<file path="src/rtl/wb_types.sv">
// rtl/wb_types.sv - shared types and helpers for the D-cache write-back buffer
package wb_types;

    localparam int LINE_BITS = 256;

    typedef enum logic [1:0] {
        IDLE,
        RD_MEM,
        DRAIN,
        RESP
    } wb_state_t;

    // tag holds the full 32-bit line address with the byte-offset bits forced
    // to zero, so one struct serves any S_OFFSET and it can drive dn_addr as-is.
    typedef struct packed {
        logic                 valid;
        logic [31:0]          tag;
        logic [LINE_BITS-1:0] data;
    } wb_entry_t;

    function automatic logic [31:0] line_addr(input logic [31:0] addr,
                                              input int unsigned  s_offset);
        return addr & ~((32'h1 << s_offset) - 32'h1);
    endfunction

endpackage

</file>
<file path="src/rtl/wb_entry_array.sv">
// rtl/wb_entry_array.sv - circular line store with head/tail/count and tag CAM
//
// Ports:
//   clk, rst        clock, synchronous active-high reset
//   push_*          append {tag,data} at tail (ignored when full)
//   pop_i           retire head entry (ignored when empty)
//   wr_en/idx/data  overwrite an entry's data in place (coalesce)
//   lookup_tag_i    line address compared against all valid entries
//   hit_o/idx/data  lookup result
//   head_o          entry at head, the next one to drain
//   full_o, empty_o occupancy flags; empty_o is registered
module wb_entry_array
    import wb_types::*;
#(
    parameter int DEPTH = 4,
    parameter int IDXW  = $clog2(DEPTH)
) (
    input  logic                 clk,
    input  logic                 rst,
    input  logic                 push_i,
    input  logic [31:0]          push_tag_i,
    input  logic [LINE_BITS-1:0] push_data_i,
    input  logic                 pop_i,
    input  logic                 wr_en_i,
    input  logic [IDXW-1:0]      wr_idx_i,
    input  logic [LINE_BITS-1:0] wr_data_i,
    input  logic [31:0]          lookup_tag_i,
    output logic                 hit_o,
    output logic [IDXW-1:0]      hit_idx_o,
    output logic [LINE_BITS-1:0] hit_data_o,
    output wb_entry_t            head_o,
    output logic                 full_o,
    output logic                 empty_o
);

    localparam int CNTW = $clog2(DEPTH + 1);

    wb_entry_t       ent_q [DEPTH];
    logic [IDXW-1:0] head_q, tail_q;
    logic [CNTW-1:0] count_q, count_d;
    logic            empty_q;
    logic            push_ok, pop_ok;

    assign full_o  = (count_q == CNTW'(DEPTH));
    assign empty_o = empty_q;
    assign head_o  = ent_q[head_q];
    assign push_ok = push_i && !full_o;
    assign pop_ok  = pop_i && (count_q != '0);

    always_comb begin
        count_d = count_q;
        if (push_ok) count_d = count_d + CNTW'(1);
        if (pop_ok)  count_d = count_d - CNTW'(1);
    end

    // Coalescing on write keeps tags unique, so at most one entry can match.
    always_comb begin
        hit_o      = 1'b0;
        hit_idx_o  = '0;
        hit_data_o = '0;
        for (int i = 0; i < DEPTH; i++) begin
            if (ent_q[i].valid && ent_q[i].tag == lookup_tag_i) begin
                hit_o      = 1'b1;
                hit_idx_o  = IDXW'(i);
                hit_data_o = ent_q[i].data;
            end
        end
    end

    // Index widths equal log2(DEPTH), so head/tail wrap by natural overflow.
    always_ff @(posedge clk) begin
        if (rst) begin
            for (int i = 0; i < DEPTH; i++) ent_q[i].valid <= 1'b0;
            head_q  <= '0;
            tail_q  <= '0;
            count_q <= '0;
            empty_q <= 1'b1;
        end else begin
            if (push_ok) begin
                ent_q[tail_q].valid <= 1'b1;
                ent_q[tail_q].tag   <= push_tag_i;
                ent_q[tail_q].data  <= push_data_i;
                tail_q              <= tail_q + IDXW'(1);
            end
            if (wr_en_i) ent_q[wr_idx_i].data <= wr_data_i;
            if (pop_ok) begin
                ent_q[head_q].valid <= 1'b0;
                head_q              <= head_q + IDXW'(1);
            end
            count_q <= count_d;
            empty_q <= (count_d == '0);
        end
    end

endmodule

</file>
<file path="src/rtl/dcache_write_buffer.sv">
// rtl/dcache_write_buffer.sv - write-back buffer between L2 D-cache and arbiter D-port
//
// Ports:
//   clk, rst                         clock, synchronous active-high reset
//   up_addr/wdata/read/write         cache-side request (held until up_resp)
//   up_rdata, up_resp                cache-side read line and one-cycle completion
//   dn_addr/wdata/read/write         arbiter-side request (held until dn_resp)
//   dn_rdata, dn_resp                arbiter-side read line and completion
//   buf_empty                        no buffered lines remain
module dcache_write_buffer
    import wb_types::*;
#(
    parameter int DEPTH    = 4,
    parameter int S_OFFSET = 5
) (
    input  logic                 clk,
    input  logic                 rst,
    input  logic [31:0]          up_addr,
    input  logic [LINE_BITS-1:0] up_wdata,
    output logic [LINE_BITS-1:0] up_rdata,
    input  logic                 up_read,
    input  logic                 up_write,
    output logic                 up_resp,
    output logic [31:0]          dn_addr,
    output logic [LINE_BITS-1:0] dn_wdata,
    input  logic [LINE_BITS-1:0] dn_rdata,
    output logic                 dn_read,
    output logic                 dn_write,
    input  logic                 dn_resp,
    output logic                 buf_empty
);

    localparam int IDXW = $clog2(DEPTH);

    wb_state_t            state_q, state_d;
    logic [LINE_BITS-1:0] up_rdata_q, up_rdata_d;
    logic [LINE_BITS-1:0] dn_wdata_q, dn_wdata_d;
    logic [31:0]          dn_addr_q, dn_addr_d;
    logic                 dn_read_q, dn_read_d;
    logic                 dn_write_q, dn_write_d;

    logic [31:0]          req_tag;
    logic                 push, pop, wr_en;
    logic                 hit, full, empty;
    logic [IDXW-1:0]      hit_idx;
    logic [LINE_BITS-1:0] hit_data;
    wb_entry_t            head;

    assign req_tag = line_addr(up_addr, S_OFFSET);

    wb_entry_array #(.DEPTH(DEPTH)) u_array (
        .clk          (clk),
        .rst          (rst),
        .push_i       (push),
        .push_tag_i   (req_tag),
        .push_data_i  (up_wdata),
        .pop_i        (pop),
        .wr_en_i      (wr_en),
        .wr_idx_i     (hit_idx),
        .wr_data_i    (up_wdata),
        .lookup_tag_i (req_tag),
        .hit_o        (hit),
        .hit_idx_o    (hit_idx),
        .hit_data_o   (hit_data),
        .head_o       (head),
        .full_o       (full),
        .empty_o      (empty)
    );

    assign up_rdata  = up_rdata_q;
    assign up_resp   = (state_q == RESP);
    assign dn_addr   = dn_addr_q;
    assign dn_wdata  = dn_wdata_q;
    assign dn_read   = dn_read_q;
    assign dn_write  = dn_write_q;
    assign buf_empty = empty;

    // dn_* are registered on entry to RD_MEM/DRAIN and held until dn_resp,
    // which keeps them stable and mutually exclusive by construction.
    always_comb begin
        state_d    = state_q;
        up_rdata_d = up_rdata_q;
        dn_addr_d  = dn_addr_q;
        dn_wdata_d = dn_wdata_q;
        dn_read_d  = dn_read_q;
        dn_write_d = dn_write_q;
        push       = 1'b0;
        pop        = 1'b0;
        wr_en      = 1'b0;
        unique case (state_q)
            IDLE: begin
                // Read wins over write if both are raised.
                if (up_read) begin
                    if (hit) begin
                        up_rdata_d = hit_data;
                        state_d    = RESP;
                    end else begin
                        dn_read_d = 1'b1;
                        dn_addr_d = req_tag;
                        state_d   = RD_MEM;
                    end
                end else if (up_write && hit) begin
                    wr_en   = 1'b1;
                    state_d = RESP;
                end else if (up_write && !full) begin
                    push    = 1'b1;
                    state_d = RESP;
                end else if (head.valid) begin
                    // Either idle with lines pending, or a write missed while
                    // full; in the latter case the write is retried on return.
                    dn_write_d = 1'b1;
                    dn_addr_d  = head.tag;
                    dn_wdata_d = head.data;
                    state_d    = DRAIN;
                end
            end
            RD_MEM: begin
                if (dn_resp) begin
                    up_rdata_d = dn_rdata;
                    dn_read_d  = 1'b0;
                    state_d    = RESP;
                end
            end
            DRAIN: begin
                if (dn_resp) begin
                    pop        = 1'b1;
                    dn_write_d = 1'b0;
                    state_d    = IDLE;
                end
            end
            RESP:    state_d = IDLE;
            default: state_d = IDLE;
        endcase
    end

    always_ff @(posedge clk) begin
        if (rst) begin
            state_q    <= IDLE;
            up_rdata_q <= '0;
            dn_addr_q  <= '0;
            dn_wdata_q <= '0;
            dn_read_q  <= 1'b0;
            dn_write_q <= 1'b0;
        end else begin
            state_q    <= state_d;
            up_rdata_q <= up_rdata_d;
            dn_addr_q  <= dn_addr_d;
            dn_wdata_q <= dn_wdata_d;
            dn_read_q  <= dn_read_d;
            dn_write_q <= dn_write_d;
        end
    end

endmodule

</file>
<file path="config.mk">
export PLATFORM = asap7
export DESIGN_NAME = dcache_write_buffer
export DESIGN_NICKNAME = d
export VERILOG_FILES = /design/src/rtl/wb_types.sv /design/src/rtl/wb_entry_array.sv /design/src/rtl/dcache_write_buffer.sv
export SDC_FILE = /design/constraint.sdc
export NUM_CORES = 2
export LEC_CHECK = 0
export BUFFER_PORTS_ARGS = -buffer_cell BUFx2_ASAP7_75t_R
export CAP_MARGIN = 15
export CORE_MARGIN = 1
export CORE_UTILIZATION = 45
export CORNER = TC
export CTS_BUF_LIST = BUFx4_ASAP7_75t_R BUFx8_ASAP7_75t_R
export CTS_CLUSTER_SIZE = 40
export DETAILED_ROUTE_END_ITERATION = 8
export PLACE_DENSITY = 0.64
export SETUP_SLACK_MARGIN = 20.0
export SLEW_MARGIN = 40
export SYNTH_ARGS = -nofsm -noshare
export SYNTH_HDL_FRONTEND = slang
export SYNTH_SLANG_ARGS = --single-unit
</file>
<file path="constraint.sdc">
# times in ps, capacitances in fF
create_clock -name clk -period 1350 [get_ports clk]
set_input_delay 202.5 -clock clk [delete_from_list [all_inputs] [get_ports clk]]
set_output_delay 202.5 -clock clk [all_outputs]
set_load 2 [all_outputs]
</file>
==> flow_summary.ini <==
[min_path]
min-delay-start = dn_write
min_to = dn_write
hold_path_depth = 1
min_path_type = flop to flop

[worst_setup_path]
slowest_stage = NOR2x1
r2r_start = u_array.ent_q[1][260]
reg2reg_depth = 12
endpoint_kind = flop
cp-start-kind = input pin
path_max_fanout = 73
critPathArrivalTime_ps = 967
slowest_delay_ps = 96
r2r_end = u_array.ent_q[0][247]
crit_chain = BUFx2 > XNOR2x2 > OR4x1 > OR5x1 > NOR3x1 > OAI21x1 > AOI21x1 > AO21x2 > NOR2x1 > BUFx10 > BUFx6f > BUFx24 > OA21x2
worst-r2r-setup-slack_ps = 545
path_class = input pin to flop
cp.required_ps = 1468

[cts]
post_cts.repair.setup_buffers = 0
root_buffer = BUFx8
post_cts_resized = 0
clock_sinks = 1689
htreeDepth = 4
clock_path_buffers = 4
hold_buffers = 0
tritoncts = built
insertion_delay_ps = 131
path_clk_slew_ps = 14
cts_buffers = 210

[placement]
place_inst = 12100
port_buffers = 1086
gp_routability_congestion = 0.5934
place_area_um2 = 1360
place_worst_setup_slack_ps = 347.8
dp_hpwl_um = 26370

[sta]
timing.fmax_ghz = 1.177
max_slew_margin = 0.3252
final.setup.tns_ps = 0
grt_setup_unrepaired = false
setup_viol = 0
post-route-period-util = 0.6293
slew_violations = 0
skew_ps = 9.527
tightest_slew_ps = 215.9
hold_violations = 0
timing.final.ws_setup_ps = 500.5
final.min_clock_period_ps = 849.5

[global_route]
grt_max_degree = 133
grt_pass1_wl_um = 59420
grt_pass1_vias = 93850
track_usage = 0.1550
grt-ovfl-total = 0

[finish]
nFillCells = 14890
syn_to_final_growth_pct = 10.95
fin_area_um2 = 1445
fin_cells = 12560
diodes = 0
layout-drive-gt1-share = 0.3584
fin_nets = 12360

[synth]
ys_seq_area_frac = 0.3780
synthArstFlopShare = 0
ys_warn_count = 1
avgSynthCellArea_um2 = 0.1158
synth_comb_area_leader = compound AO/OA/AOI/OAI gates
synthXorXnorAreaFrac = 0.01064
yosysMostFrequentCell = INVx1
yosysTopAreaCell = DFFHQNx1
synth_area_leaders = DFFHQNx1 (38%), OA21x2 (12%), OR3x1 (8.9%), OA211x2 (7.6%), NAND2x1 (7.3%)
syn_area_um2 = 1303
ys.flop_type = DFFHQNx1
yosys.cell_types.count = 34
synthTopCellsByCount = INVx1 (1941), DFFHQNx1 (1689), OA21x2 (1579)
synthCells = 11250
ys_ff_latch = 1689
synth-compound-area-share = 0.2921
yosys.area_share.simple = 0.1948
synth_top_area_share = 0.3780
synthAdderAreaFrac = 0

[die]
io_pins = 1097
rows = 198
core_area_um2 = 2872
die-area_um2 = 3114
start_util = 0.4536
fp.dieH_um = 55.81
die_x_um = 55.81

[pwr]
p_total_mw = 4.284
p_leak_nw = 1564
peakVddDrop_uv = 1149
power_density_nw_per_um2 = 2964

[run]
cap_viol_max_count = 0

[detailed_routing]
drt_iter0_drc = 2258
first_pass_iters = 5
wl_per_cell_um = 3.374
wl_m3_um = 19660
routed_wl_um = 42370
m4_length_um = 6217
drc = 0
viasPerCell = 8.552
postRouteAntennaNets = 0
via_count = 107400
wl_m2_um = 14540

[run_status]
outcome = complete, no violations
## sequential cells by signal (all words and copies together), names as in the netlist, named ones only
| name | count |
|---|---|
| state_q | 2 |
| u_array.ent_q | 1136 |
| dn_write | 1 |
| dn_wdata | 256 |
| dn_read | 1 |
| dn_addr | 27 |
| up_rdata | 256 |
| u_array.empty_o | 1 |
| u_array.tail_q | 2 |
| u_array.count_q | 3 |
| u_array.head_q | 2 |
## worst max-delay path, delay by kind of cell
kind	cells	cell delay [ps]
AOI/OAI and AO/OA	4	187
xor gates and xnor gates	1	46
buffers and inverters	4	174
and+or+nand+nor	4	265
## cell usage in the layout, fill, tap and decap left out, types with 7 or more instances in the layout
cell type | Yosys | routed
BUFx16f | 0 | 72
AND3x1 | 378 | 378
BUFx2 | 914 | 1086
OAI22x1 | 8 | 8
AO221x1 | 8 | 8
AOI21x1 | 15 | 15
BUFx24 | 0 | 49
INVx3 | 0 | 7
BUFx3 | 118 | 74
INVx1 | 1941 | 1939
AO21x1 | 872 | 870
OA211x2 | 849 | 849
AND2x2 | 16 | 16
BUFx4f | 1 | 8
XNOR2x2 | 81 | 81
BUFx8 | 0 | 254
DFFHQNx1 | 1689 | 1687
OR4x1 | 23 | 23
BUFx4 | 0 | 90
AO22x1 | 9 | 9
NAND2x1 | 1091 | 1090
AOI22x1 | 250 | 250
INVx2 | 0 | 12
OR3x1 | 1328 | 1327
BUFx10 | 0 | 17
BUFx6f | 0 | 55
BUFx12f | 0 | 9
OA21x2 | 1579 | 1579
NOR2x1 | 38 | 38
## through the flow
| step | utilization | hold WS, ps |
|---|---|---|
| 2_1_floorplan | - | 53.62 |
| 3_3_place_gp | 0.4662 | 60.03 |
| 3_5_place_dp | 0.4734 | 59.64 |
| 4_1_cts | 0.4928 | 60.97 |
| 5_1_grt | 0.5032 | 63.26 |
| 6_report | 0.5032 | 61.11 |
## how the worst max path moves through the flow
| stage | startpoint | to | slack (ps) | depth (start not counted) |
|---|---|---|---|---|
| after global placement | up_addr[5] | u_array.ent_q[0][234] | 359 | 13 |
| after global routing | up_addr[9] | u_array.ent_q[0][237] | 491 | 13 |
| after floorplan | up_addr[17] | up_rdata[159] | 714 | 13 |
| after CTS | up_addr[5] | u_array.ent_q[0][237] | 494 | 13 |
| after detailed placement | up_addr[5] | u_array.ent_q[0][237] | 348 | 13 |
| final | up_addr[9] | u_array.ent_q[0][247] | 500 | 13 |
## final cells by class
type	instances	area, um^2	area share
multi-input cells	6584	648.4	0.4486
clock inverters	26	2.668	0.001846
inverters	1941	84.99	0.05879
well taps	596	17.38	0.01202
tie cells	5	0.2187	0.0001513
clock buffers	340	53.22	0.03682
repair buffers	1377	146.1	0.1010
flip-flops and latches	1689	492.6	0.3408
## cell families after synthesis
logic type	Yosys count
xor+xnor	86
compound gates	3607
flops	1689
simple gates	2891
other cells	1
buf+inv	2974
## routing by layer
metal / vias up / global-route usage / share of wire
M2: 58420 / 0.3559 / 0.34
M3: 9114 / 0.3081 / 0.46
M6: 6 / 0 / 0.00038
M7: - / 0 / 0.000071
M4: 1268 / 0.05365 / 0.15
M5: 22 / 0.04162 / 0.046
M1: 38570 / - / -
## power breakdown
part           total [mW]  leakage [nW]  internal (mW)  switching, mW
combinational       0.860          1110          0.457          0.402
sequential           2.11           378           1.93          0.176
clock                1.32          73.1          0.752          0.566
(Power assumes the default switching activity.)
